==> config.mk <==
export PLATFORM = asap7
export DESIGN_NAME = ram_stream_reader_flat
export DESIGN_NICKNAME = d
export VERILOG_FILES = /design/src/rtl/ram_stream_reader_if.sv /design/src/rtl/ram_stream_reader.sv /design/src/flat_wrapper.sv
export SDC_FILE = /design/constraint.sdc
export NUM_CORES = 1
export LEC_CHECK = 0
export ABC_CLOCK_PERIOD_IN_PS = 860
export BUFFER_PORTS_ARGS = -buffer_cell BUFx4_ASAP7_75t_R
export CAP_MARGIN = 10
export CORE_ASPECT_RATIO = 0.6
export CORE_MARGIN = 1.2
export CORE_UTILIZATION = 25
export CORNER = WC
export DETAILED_ROUTE_END_ITERATION = 7
export SYNTH_ARGS = -nofsm -noshare
export SYNTH_HDL_FRONTEND = slang
export SYNTH_SLANG_ARGS = --single-unit
==> constraint.sdc <==
# times in ps, capacitances in fF
create_clock -name clk -period 860 [get_ports clk]
set_input_delay 43 -clock clk [delete_from_list [all_inputs] [get_ports clk]]
set_output_delay 43 -clock clk [all_outputs]
set_load 3 [all_outputs]
==> src/rtl/ram_stream_reader_if.sv <==
// Command, RAM read-port and output-stream bundle
// shared by ram_stream_reader and its environment.
interface ram_stream_reader_if #(
  parameter int DATA_WIDTH = 10,
  parameter int ADDR_WIDTH = 12
);
  logic                  cfg_start;
  logic [ADDR_WIDTH-1:0] cfg_base_addr;
  logic [ADDR_WIDTH:0]   cfg_num_words;
  logic [ADDR_WIDTH-1:0] cfg_stride;
  logic                  busy;
  logic                  done;
  logic                  mem_read_req;
  logic [ADDR_WIDTH-1:0] mem_read_addr;
  logic [DATA_WIDTH-1:0] mem_read_data;
  logic [DATA_WIDTH-1:0] m_data;
  logic                  m_valid;
  logic                  m_ready;
  logic                  m_last;

  modport master (
    input  cfg_start, cfg_base_addr,
    input  cfg_num_words, cfg_stride,
    input  mem_read_data, m_ready,
    output busy, done,
    output mem_read_req, mem_read_addr,
    output m_data, m_valid, m_last
  );

  modport slave (
    output cfg_start, cfg_base_addr,
    output cfg_num_words, cfg_stride,
    output mem_read_data, m_ready,
    input  busy, done,
    input  mem_read_req, mem_read_addr,
    input  m_data, m_valid, m_last
  );
endinterface

==> src/rtl/ram_stream_reader.sv <==
// Strided scratchpad read engine feeding a valid/ready
// stream through a credit-checked skid FIFO.
module ram_stream_reader #(
  parameter int DATA_WIDTH   = 10,
  parameter int ADDR_WIDTH   = 12,
  parameter int READ_LATENCY = 1,
  parameter int FIFO_DEPTH   = READ_LATENCY + 2
) (
  input logic                 clk,
  input logic                 reset,
  ram_stream_reader_if.master bus
);
  localparam int CW = $clog2(FIFO_DEPTH + 1);
  localparam int PW = (FIFO_DEPTH > 1) ? $clog2(FIFO_DEPTH) : 1;
  localparam int NW = ADDR_WIDTH + 1;
  localparam logic [CW:0]   DEPTH_C = (CW+1)'(FIFO_DEPTH);
  localparam logic [PW-1:0] LAST_P  = PW'(FIFO_DEPTH - 1);

  typedef enum logic [1:0] {
    S_IDLE, S_RUN, S_DRAIN, S_DONE
  } state_e;

  state_e                state_q, state_d;
  logic [ADDR_WIDTH-1:0] addr_q, addr_d;
  logic [ADDR_WIDTH-1:0] stride_q, stride_d;
  logic [NW-1:0]         num_q, num_d;
  logic [NW-1:0]         issue_q, issue_d;
  logic [NW-1:0]         pop_q, pop_d;
  logic                  zero_q, zero_d;
  logic                  infl_q;

  logic [DATA_WIDTH-1:0] fifo_q [FIFO_DEPTH];
  logic [PW-1:0]         wptr_q, rptr_q;
  logic [CW-1:0]         cnt_q, cnt_d;

  logic        issue, push, pop, valid, is_last;
  logic [CW:0] credit;

  function automatic logic [PW-1:0] nxt(
    input logic [PW-1:0] p
  );
    return (p == LAST_P) ? '0 : p + PW'(1);
  endfunction

  always_comb begin
    state_d  = state_q;
    addr_d   = addr_q;
    stride_d = stride_q;
    num_d    = num_q;
    issue_d  = issue_q;
    pop_d    = pop_q;
    zero_d   = zero_q;
    issue    = 1'b0;
    // in-flight reads already own a FIFO slot
    credit  = {1'b0, cnt_q} + {{CW{1'b0}}, infl_q};
    valid   = (cnt_q != '0);
    pop     = valid & bus.m_ready;
    is_last = valid & (pop_q == num_q - NW'(1));
    if (pop) pop_d = pop_q + NW'(1);
    unique case (state_q)
      S_IDLE: begin
        if (bus.cfg_start) begin
          addr_d   = bus.cfg_base_addr;
          stride_d = bus.cfg_stride;
          num_d    = bus.cfg_num_words;
          issue_d  = '0;
          pop_d    = '0;
          zero_d   = (bus.cfg_num_words == '0);
          state_d  = zero_d ? S_DONE : S_RUN;
        end
      end
      S_RUN: begin
        if ((issue_q < num_q) &&
            (credit < DEPTH_C)) begin
          issue   = 1'b1;
          addr_d  = addr_q + stride_q;
          issue_d = issue_q + NW'(1);
          if (issue_d == num_q) state_d = S_DRAIN;
        end
      end
      S_DRAIN: begin
        if (pop & is_last) state_d = S_DONE;
      end
      S_DONE:  state_d = S_IDLE;
      default: state_d = S_IDLE;
    endcase
    push  = (READ_LATENCY == 0) ? issue : infl_q;
    cnt_d = cnt_q + CW'(push) - CW'(pop);
  end

  always_ff @(posedge clk) begin
    if (reset) begin
      state_q  <= S_IDLE;
      addr_q   <= '0;
      stride_q <= '0;
      num_q    <= '0;
      issue_q  <= '0;
      pop_q    <= '0;
      zero_q   <= 1'b0;
      infl_q   <= 1'b0;
    end else begin
      state_q  <= state_d;
      addr_q   <= addr_d;
      stride_q <= stride_d;
      num_q    <= num_d;
      issue_q  <= issue_d;
      pop_q    <= pop_d;
      zero_q   <= zero_d;
      infl_q   <= (READ_LATENCY == 1) ? issue : 1'b0;
    end
  end

  always_ff @(posedge clk) begin
    if (reset) begin
      for (int i = 0; i < FIFO_DEPTH; i++)
        fifo_q[i] <= '0;
      wptr_q <= '0;
      rptr_q <= '0;
      cnt_q  <= '0;
    end else begin
      if (push) begin
        fifo_q[wptr_q] <= bus.mem_read_data;
        wptr_q <= nxt(wptr_q);
      end
      if (pop) rptr_q <= nxt(rptr_q);
      cnt_q <= cnt_d;
    end
  end

  assign bus.busy = (state_q == S_RUN) |
                    (state_q == S_DRAIN) |
                    ((state_q == S_DONE) & zero_q);
  assign bus.done          = (state_q == S_DONE);
  assign bus.mem_read_req  = issue;
  assign bus.mem_read_addr = addr_q;
  assign bus.m_valid       = valid;
  assign bus.m_data        = fifo_q[rptr_q];
  assign bus.m_last        = is_last;
endmodule

==> src/flat_wrapper.sv <==
// flat-port wrapper written by rule: the top's interface ports become plain ports
module ram_stream_reader_flat 
#(
  parameter int DATA_WIDTH   = 10,
  parameter int ADDR_WIDTH   = 12,
  parameter int READ_LATENCY = 1,
  parameter int FIFO_DEPTH   = READ_LATENCY + 2
)
  (clk, reset, bus_cfg_start, bus_cfg_base_addr, bus_cfg_num_words, bus_cfg_stride, bus_mem_read_data, bus_m_ready, bus_busy, bus_done, bus_mem_read_req, bus_mem_read_addr, bus_m_data, bus_m_valid, bus_m_last);
  ram_stream_reader_if #(.DATA_WIDTH(DATA_WIDTH), .ADDR_WIDTH(ADDR_WIDTH)) bus_i ();
  input logic clk;
  input logic reset;
  input wire logic [$bits(bus_i.cfg_start)-1:0] bus_cfg_start;
  input wire logic [$bits(bus_i.cfg_base_addr)-1:0] bus_cfg_base_addr;
  input wire logic [$bits(bus_i.cfg_num_words)-1:0] bus_cfg_num_words;
  input wire logic [$bits(bus_i.cfg_stride)-1:0] bus_cfg_stride;
  input wire logic [$bits(bus_i.mem_read_data)-1:0] bus_mem_read_data;
  input wire logic [$bits(bus_i.m_ready)-1:0] bus_m_ready;
  output wire logic [$bits(bus_i.busy)-1:0] bus_busy;
  output wire logic [$bits(bus_i.done)-1:0] bus_done;
  output wire logic [$bits(bus_i.mem_read_req)-1:0] bus_mem_read_req;
  output wire logic [$bits(bus_i.mem_read_addr)-1:0] bus_mem_read_addr;
  output wire logic [$bits(bus_i.m_data)-1:0] bus_m_data;
  output wire logic [$bits(bus_i.m_valid)-1:0] bus_m_valid;
  output wire logic [$bits(bus_i.m_last)-1:0] bus_m_last;
  assign bus_i.cfg_start = bus_cfg_start;
  assign bus_i.cfg_base_addr = bus_cfg_base_addr;
  assign bus_i.cfg_num_words = bus_cfg_num_words;
  assign bus_i.cfg_stride = bus_cfg_stride;
  assign bus_i.mem_read_data = bus_mem_read_data;
  assign bus_i.m_ready = bus_m_ready;
  assign bus_busy = bus_i.busy;
  assign bus_done = bus_i.done;
  assign bus_mem_read_req = bus_i.mem_read_req;
  assign bus_mem_read_addr = bus_i.mem_read_addr;
  assign bus_m_data = bus_i.m_data;
  assign bus_m_valid = bus_i.m_valid;
  assign bus_m_last = bus_i.m_last;
  ram_stream_reader #(.DATA_WIDTH(DATA_WIDTH), .ADDR_WIDTH(ADDR_WIDTH), .READ_LATENCY(READ_LATENCY), .FIFO_DEPTH(FIFO_DEPTH)) u_core (.clk(clk), .reset(reset), .bus(bus_i));
endmodule
# Word-level counts from Yosys, hierarchy flattened
# Memory sizes are Yosys's and may differ from the RTL's. A register that Yosys moved wholly into a read port is not among the register bits.
# Cells that the tools add are included.
[word_totals]
reg_bits = 73
mem_bits_rw = 30
output_inout_bits = 27
memories = 1
[classes]
add_sub_neg = 9
order_cmp = 2
n_eq_ne = 11
n_mux = 29
bitwise_logic = 6
n_reduce_logical = 9
[mem_list]
columns = ["name", "words", "word_bits", "read_ports", "rd_clocked_by_memory_dff", "write_ports", "line_no", "source"]
rows = [
  ["u_core.fifo_q", 3, 10, 1, 1, 3, "ram_stream_reader.sv:32", "logic [DATA_WIDTH-1:0] fifo_q [FIFO_DEPTH];"],
]
[ops]
columns = ["op", "count"]
rows = [
  ["$mux W13", 5],
  ["$add A13 B1 Y13 const B", 2],
  ["$eq A13 B13 Y1", 2],
  ["$pmux W13 S2", 1],
  ["$mux W12", 2],
  ["$pmux W12 S2", 1],
  ["$mux W2", 10],
  ["$logic_not A13 Y1", 1],
  ["$lt A13 B13 Y1", 1],
  ["$sub A13 B1 Y13 const B", 1],
  ["$add A12 B12 Y12", 1],
  ["$mux W10", 1],
  ["$reduce_or A10 Y1", 1],
  ["$eq A2 B2 Y1 const B", 4],
  ["$mux W1", 8],
  ["$pmux W2 S4", 1],
  ["$ne A2 B1 Y1 const B", 3],
  ["$add A2 B1 Y2 const B", 2],
  ["$and A1 B1 Y1", 4],
  ["$reduce_and A4 Y1", 1],
  ["$reduce_bool A2 Y1", 2],
  ["$add A2 B1 Y3", 1],
  ["$lt A3 B2 Y1 const B", 1],
  ["$reduce_and A3 Y1", 1],
  ["other kinds (8)", 9],
]

# Depth between registers and ports, before layout
# Gate-level depths: netlist of run 1.
[logic_depth]
depth_word = 6
ltp_mapped = 14
ltp_nobuf = 14

# Worst setup path before layout of run 1
# Ideal clock, no wire load.
[synth_path]
kind = "reg-to-reg"
from = "reg u_core.addr_q[1], in the netlist u_core.bus.mem_read_addr[1]"
to = "reg u_core.addr_q[10], in the netlist u_core.bus.mem_read_addr[10]"
arrival_ps = 644.7
setup_slack_ps = 185.5
path_stages_with_launch = 15
n_path_buf = 0
synth_period_minus_slack_ps = 674.5
path_cell_list = "DFFHQNx1 > INVx1 > FAx1 > INVx1 > FAx1 > INVx1 > FAx1 > MAJx2 > OA221x2 > OR3x1 > MAJx2 > MAJx2 > XNOR2x2 > OA211x2 > AOI211x1"
[synth_between]
elab_chain_cells = 3
[synth_rtl]
columns = ["item", "line_no", "source"]
rows = [
  ["start, declared", "ram_stream_reader.sv:24", "logic [ADDR_WIDTH-1:0] addr_q, addr_d;"],
  ["start signal, assigned", "ram_stream_reader.sv:103", "addr_q <= addr_d;"],
  ["$add A12 B12 Y12", "ram_stream_reader.sv:76", "addr_d = addr_q + stride_q;"],
  ["$mux W12", "ram_stream_reader.sv:73", "if ((issue_q < num_q) &&"],
  ["$pmux W12 S2", "ram_stream_reader.sv:60", "unique case (state_q)"],
]
# No other way between the ends. The select of a mux whose other input is x is not followed.
# A chain may end at the register's enable or synchronous reset.

# Worst setup path in the final report of run 1
[layout_path]
from = "reg u_core.num_q[11]"
to = "out bus_mem_read_req"
[layout_between]
elab_chain_cells = 4
[layout_rtl]
columns = ["item", "line_no", "source"]
rows = [
  ["start, declared", "ram_stream_reader.sv:26", "logic [NW-1:0] num_q, num_d;"],
  ["start signal, assigned", "ram_stream_reader.sv:105", "num_q <= num_d;"],
  ["$lt A13 B13 Y1", "ram_stream_reader.sv:73", ""],
  ["$logic_and A1 B1 Y1", "ram_stream_reader.sv:73", ""],
  ["$mux W1", "ram_stream_reader.sv:73", ""],
  ["$mux W1", "ram_stream_reader.sv:60", ""],
  ["end, declared", "flat_wrapper.sv:21", "output wire logic [$bits(bus_i.mem_read_req)-1:0] bus_mem_read_req;"],
]
# No other way between the ends.

==> impl_metrics.csv, run 1 <==
group,metric,value,unit
placed_design,dp_worst_setup_slack,180.0,ps
sta,hold_violations,0,
placed_design,hpwl,1764,µm
detailed_routing,drtIter0Drc,187,
cells_and_area,post_route_cells_drive_above_1_share,0.4169,
yosys,synthSimpleGateAreaFrac,0.2124,
sta,holdWs,5.221,ps
yosys,yosys-top-cells-area,"DFFHQNx1, XNOR2x2, OA211x2",
clock_tree,ctsLongestPathBuffers,2,
floorplanning,die_x,28.76,µm
clock_tree,clk_pin_slew,19,ps
cells_and_area,mostFrequentLayoutCells,"DFFHQNx1, INVx1, BUFx4",
yosys,synth_area,104.2,µm²
critical_path,critPathLaunchType,"register",
sta,finalWorstSetupSlack,145.7,ps
power,p_per_area,3617,nW/µm²
critical_path,crit_required,817,ps
sta,setup-tns-final,0,ps
yosys,synth_fp_nets,900,
placed_design,gp_congestion,0.5670,
floorplanning,coreArea,411.8,µm²
sta,tightest_slew,251.3,ps
critical_path,crit_arrival,671,ps
floorplanning,dieArea,523.8,µm²
clock_tree,h-tree-depth,4,
detailed_routing,m4WireLength,232,µm
sta,rsz0062_at_grt,"false",
yosys,synth-compound-area-share,0.2598,
sta,fin_skew,10.65,ps
critical_path,critPathMaxFanout,21,
power,ir_drop,0.002293,V
clock_tree,cts-root-buf,"BUFx8",
floorplanning,ios,78,
critical_path,endpoint_kind,"primary output",
detailed_routing,route.detailed.drc,0,
detailed_routing,wl_m3,984,µm
detailed_routing,first_pass_iters,4,
yosys,synthAdderAreaFrac,0.01847,
critical_path,worstSetupPathType,"register to primary output",
power,p_leak,1.615,µW
detailed_routing,drt-m2-wl,1120,µm
outcome,status,"finished, final reports clean",
clock_tree,cts_made_buffers,17,
sta,fin_crit_sh,0.8306,
global_route,grt_overflow,0,
global_route,grt_pass1_vias,6733,
run,max_cap_violations,0,
detailed_routing,routed_wl,2452,µm
detailed_routing,ant_nets,0,
clock_tree,cts_setup_buffers,0,
critical_path,r2r_cells,14,
cells_and_area,fin_nets,951,
clock_tree,cts_sinks,115,
yosys,yosysTopAreaCellShare,0.3218,
global_route,grt_pass1_wl,3686,µm
floorplanning,start_util,0.2531,
detailed_routing,vias_per_cell,7.245,
cells_and_area,area_growth,16.65,%
clock_tree,cts_tree,"done",
cells_and_area,final_cells,1055,
cells_and_area,layout_commonest_cell,"DFFHQNx1",
sta,setup_violations,0,
yosys,ys_types,43,
worst_hold_path,hp-class,"primary input to register",
yosys,synth-async-reset-ratio,0,
detailed_routing,wl_per_cell,2.324,µm
detailed_routing,num_vias,7643,
yosys,synth_warnings,1,
floorplanning,rows,58,
yosys,synth-xor-area-share,0.08618,
clock_tree,worstSkewPairLatency,116,ps
global_route,grt_max_degree,30,
yosys,syn_inst,846,
sta,clock.fmax,1400,MHz
yosys,synth_comb_area_leader,"compound AO/OA/AOI/OAI gates",
global_route,grt_use_total,0.05707,
yosys,synth_seq_cells,115,
sta,min_period,714.3,ps
placed_design,port-buffer-count,77,
yosys,ys_seq_area_frac,0.3218,
placed_design,place_inst,988,
yosys,yosys.area.top_type,"DFFHQNx1",
yosys,synthFlopType,"DFFHQNx1",
cells_and_area,num_antenna_cells,0,
floorplanning,fp.dieH,18.22,µm
sta,maxSlewHeadroom,0.2148,
yosys,syn_avg_cell_area,0.1232,µm²
sta,slew_viol_final,0,
worst_hold_path,min_path_cells,3,
## sequential cells by signal (all words and copies together), names as in the netlist, named ones only
signal	count
u_core.bus.mem_read_addr	12
u_core.cnt_q	2
u_core.fifo_q	40
u_core.infl_q	1
u_core.issue_q	13
u_core.num_q	13
u_core.pop_q	13
u_core.rptr_q	2
u_core.state_q	2
u_core.stride_q	12
u_core.wptr_q	2
u_core.zero_q	1
## final cells by class
| cell class | instances | area, µm² |
|---|---|---|
| inverters | 87 | 3.820 |
| well taps | 146 | 4.257 |
| repair buffers | 123 | 11.21 |
| fillers | 1870 | 290.3 |
| clock buffers | 23 | 7.144 |
| flip-flops and latches | 115 | 33.55 |
| clock inverters | 8 | 1.473 |
| multi-input cells | 553 | 60.11 |
## metrics by stage
step                instance area [µm²]  power (µW)  utilization
CTS                               121.6       442.8       0.2952
global route                      121.6       451.8       0.2952
detailed placement                110.3       226.5       0.2679
floorplan                         104.2       212.0            -
global placement                  110.3       226.5       0.2679
finish                            121.6       439.7       0.2952
## worst max-delay path, cell delays in order, from the launching register on
cell	delay [ps]
DFFHQNx1	116
NAND2x1	45
AOI221x1	37
OA211x2	70
OA211x2	61
OR4x1	68
BUFx2	79
INVx1	31
BUFx4	46
## cells by family after synthesis
kind of cell,after synthesis
simple gates,239
flops,115
compound gates,245
buf+inv,178
fa+ha+maj,13
xor+xnor,56
## per-layer routing
metal  GRT usage  vias to the layer above  share of wire
M5       0.01997                        0          0.046
M4       0.02460                       84          0.095
M2        0.1460                     4193           0.46
M6             0                        0              0
M3       0.09157                      405           0.40
M7             0                        -              0
M1             -                     2961              -
## power by group
part / internal, µW / switching [µW]
clock: 145 / 68.6
sequential: 135 / 10.5
combinational: 43.9 / 35.0
total: 324 / 114
## what timing repair did
action | in CTS | in global routing
hold buffers | 36 | 0
endpoints found under the hold margin | 66 | 0
resized for setup | 0 | 0
## synth_stat cells (all sizes together), types with 10 or more instances
| master | number |
|---|---|
| INV | 87 |
| AOI21 | 15 |
| AND4 | 12 |
| OR3 | 35 |
| XNOR2 | 43 |
| NOR2 | 22 |
| BUF | 91 |
| AO21 | 71 |
| AND2 | 29 |
| AND3 | 32 |
| XOR2 | 13 |
| OAI21 | 29 |
| OA21 | 48 |
| MAJ | 10 |
| NAND2 | 71 |
| OR4 | 14 |
| OR2 | 12 |
| DFFHQN | 115 |
| OA211 | 56 |
## worst paths after layout
path	startpoint	end	slack (ps)
max	u_core.num_q[11]	bus_mem_read_req	146
min	bus_mem_read_data[3]	u_core.fifo_q[0][3]	5
max reg2reg	u_core.bus.mem_read_addr[1]	u_core.bus.mem_read_addr[10]	174
min reg2reg	u_core.bus.mem_read_addr[1]	u_core.bus.mem_read_addr[1]	85
Power figures use the tool's default switching activity.
==> run 2: changes to the inputs <==
--- a/config.mk
+++ b/config.mk
@@ -5,7 +5,8 @@
 export SDC_FILE = /design/constraint.sdc
 export NUM_CORES = 1
 export LEC_CHECK = 0
-export ABC_CLOCK_PERIOD_IN_PS = 860
+export ABC_AREA = 1
+export ABC_CLOCK_PERIOD_IN_PS = 620
 export BUFFER_PORTS_ARGS = -buffer_cell BUFx4_ASAP7_75t_R
 export CAP_MARGIN = 10
 export CORE_ASPECT_RATIO = 0.6
==> constraint.sdc (replaced) <==
# times in ps, capacitances in fF
create_clock -name clk -period 620 [get_ports clk]
set_input_delay 31 -clock clk [delete_from_list [all_inputs] [get_ports clk]]
set_output_delay 31 -clock clk [all_outputs]
set_load 3 [all_outputs]
==> impl_metrics.csv, run 2 <==
group,metric,value,unit
outcome,status,"finished, final reports clean",
clock_tree,h-tree-depth,4,
floorplanning,dieArea,508.4,µm²
yosys,synth_seq_cells,115,
yosys,yosys-top-cells-area,"DFFHQNx1, AO21x1, OA21x2",
sta,min_period,587.1,ps
global_route,grt_overflow,0,
detailed_routing,ant_nets,0,
critical_path,crit_arrival,556,ps
floorplanning,ios,78,
placed_design,port-buffer-count,77,
sta,tightest_slew,230.0,ps
yosys,synth-async-reset-ratio,0,
yosys,synth_most_common_cell,"INVx1",
global_route,grt_max_degree,36,
clock_tree,worstSkewPairLatency,116,ps
sta,rsz0062_at_grt,"false",
floorplanning,start_util,0.2532,
yosys,synthFlopType,"DFFHQNx1",
yosys,yosys.area.top_type,"DFFHQNx1",
cells_and_area,num-fill-cells,1918,
critical_path,rrSetupSlack,36,ps
worst_hold_path,holdCritStartpoint,"bus_m_ready",
placed_design,placed_cell_area,111.0,µm²
power,p_sw,379.7,µW
critical_path,crit_required,589,ps
floorplanning,coreArea,398.1,µm²
run,max_cap_violations,0,
critical_path,critPathLaunchType,"register",
global_route,grt_pass1_vias,6839,
critical_path,endpoint_kind,"primary output",
sta,maxSlewHeadroom,0.2811,
sta,hold_violations,0,
critical_path,worstPathCellList,"NAND2x1 -> NOR2x1 -> NAND2x2 -> OAI21x1 -> INVx1 -> OAI21x1 -> NAND2x1 -> NAND2x1 -> NOR2x1 -> AND5x1 -> BUFx4",
cells_and_area,area_growth,24.71,%
yosys,ys_seq_area_frac,0.3328,
detailed_routing,first_pass_iters,4,
floorplanning,fp.dieH,17.95,µm
sta,setup_violations,0,
sta,fin_skew,11.27,ps
clock_tree,ctsLongestPathBuffers,2,
power,seq_power_share,0.257,
cells_and_area,top_register,"u_core.fifo_q",
global_route,grt_use_total,0.05507,
cells_and_area,mostFrequentLayoutCells,"INVx1, DFFHQNx1, BUFx2",
cells_and_area,design_area,125.7,µm²
clock_tree,cts_sinks,115,
critical_path,rr_startpoint,"u_core.stride_q[0]",
power,finalPower,1048,µW
cells_and_area,layout_commonest_cell,"INVx1",
clock_tree,cts_made_buffers,17,
power,p_per_area,8336,nW/µm²
power,p_leak,1.569,µW
power,power_frac_clock,0.280,
sta,holdWs,6.040,ps
cells_and_area,multiInputGateArea,58.36,µm²
detailed_routing,drtIter0Drc,132,
placed_design,hpwl,1676,µm
critical_path,max_stage_delay,89,ps
yosys,ys_types,39,
worst_hold_path,min_path_cells,4,
critical_path,crit_slowest_cell,"DFFHQNx1",
sta,fin_crit_sh,0.9470,
detailed_routing,routed_wl,2281,µm
power,p_comb_frac,0.463,
cells_and_area,fin_nets,1042,
yosys,yosysTopAreaCellShare,0.3328,
critical_path,rr_endpoint,"u_core.bus.mem_read_addr[8]",
sta,setup-tns-final,0,ps
cells_and_area,num_antenna_cells,0,
yosys,syn_inst,825,
clock_tree,clk_pin_slew,19,ps
global_route,grt_pass1_wl,3532,µm
yosys,synth_commonest_cells,"INVx1, DFFHQNx1, AO21x1, NOR2x1, OA21x2",
floorplanning,die_x,28.32,µm
critical_path,r2r_cells,14,
yosys,synth_fp_nets,879,
worst_hold_path,hp-class,"primary input to register",
critical_path,path_common_cell,"NAND2x1",
worst_hold_path,min_to,"u_core.cnt_q[1]",
cells_and_area,seqCellArea,33.55,µm²
detailed_routing,route.detailed.drc,0,
critical_path,worstSetupPathType,"register to primary output",
sta,slew_viol_final,0,
detailed_routing,vias_per_cell,6.515,
placed_design,gp_congestion,0.5526,
power,p_int,666.4,µW
power,ir_drop,0.003061,V
clock_tree,cts-root-buf,"BUFx8",
yosys,synth_area,100.8,µm²
floorplanning,rows,57,
detailed_routing,wl_per_cell,1.994,µm
cells_and_area,post_route_cells_drive_above_1_share,0.3746,
critical_path,critPathMaxFanout,3,
yosys,syn_avg_cell_area,0.1222,µm²
sta,clock.fmax,1703,MHz
power,switching_share,0.3624,
detailed_routing,num_vias,7453,
cells_and_area,largest_reg_flops,40,
yosys,synth_warnings,1,
clock_tree,cts_tree,"done",
run 2: cell count changes after synthesis, sizes merged, moves of 26 or more:
cell | previous run | this run
AO21 | 71 | 97
OA211 | 56 | 4
NOR2 | 22 | 74
AO22 | 3 | 31
INV | 87 | 131
XNOR2 | 43 | 16
BUF | 91 | 38
OR3 | 35 | 9
run 2: cell families (layout without fill, tap and decap cells):
group / after synthesis / after routing / share of synthesized area
AO/OA/AOI/OAI: 268 / 268 / 0.2823
buffers and inverters: 169 / 345 / 0.08825
adder cells (fa/ha/maj): 7 / 7 / 0.01128
XOR/XNOR: 45 / 45 / 0.07234
flip-flops: 115 / 115 / 0.3328
AND/OR/NAND/NOR: 221 / 221 / 0.2131
run 2: worst max path at each step:
stage | cells after the start | startpoint | endpoint
2_1_floorplan | 14 | u_core.bus.mem_read_addr[0] | u_core.bus.mem_read_addr[8]
3_3_place_gp | 14 | u_core.stride_q[0] | u_core.bus.mem_read_addr[8]
3_5_place_dp | 14 | u_core.stride_q[0] | u_core.bus.mem_read_addr[8]
4_1_cts | 11 | u_core.num_q[3] | bus_m_last
5_1_grt | 11 | u_core.num_q[2] | bus_m_last
6_report | 11 | u_core.num_q[4] | bus_m_last
run 2: power by group through the flow:
stage | Sequential (µW) | Combinational [µW] | Clock [µW]
finish | 269 | 485 | 293
CTS | 271 | 483 | 295
floorplan | 270 | 400 | 0
global placement | 278 | 466 | 0
detailed placement | 278 | 470 | 0
global route | 272 | 512 | 301
run 2: per-layer routing:
layer | routed length, µm | part of all wire | global-route usage
M2 | 1057 | 0.46 | 0.1363
M3 | 984 | 0.43 | 0.09698
M4 | 177 | 0.078 | 0.02443
M5 | 61 | 0.027 | 0.01302
M6 | 0 | 0 | 0
M7 | 0 | 0 | 0
run 2: per-stage QoR:
step                      cells    util  worst slack (ps)
after floorplan             825       -             49.94
after global placement     1022  0.2788             32.18
after detailed placement   1022  0.2788             35.70
after CTS                  1135  0.3140             3.937
after global routing       1144  0.3157             4.576
final                      1144  0.3157             32.86
run 2: area by class of cell:
class / instances / share of cell area
repair buffers: 182 / 0.1245
inverters: 131 / 0.04652
well taps: 143 / 0.03318
flip-flops and latches: 115 / 0.2669
clock inverters: 10 / 0.009281
clock buffers: 22 / 0.05522
multi-input cells: 541 / 0.4644
run 2: worst max-delay path: cells and delay by family (launching register included):
family          cells  cell delay, ps
compound gates      2              44
buf+inv             2              67
flops               1              89
simple gates        7             239
run 2: timing repair:
action / 4_1_cts / 5_1_grt
endpoints found under the hold margin: 70 / 0
pin swaps: 1 / 1
gates cloned: 0 / 0
gates resized for setup: 1 / 1
hold buffers: 74 / 0
setup buffers: 7 / 9
endpoints found under the setup margin: 1 / 1
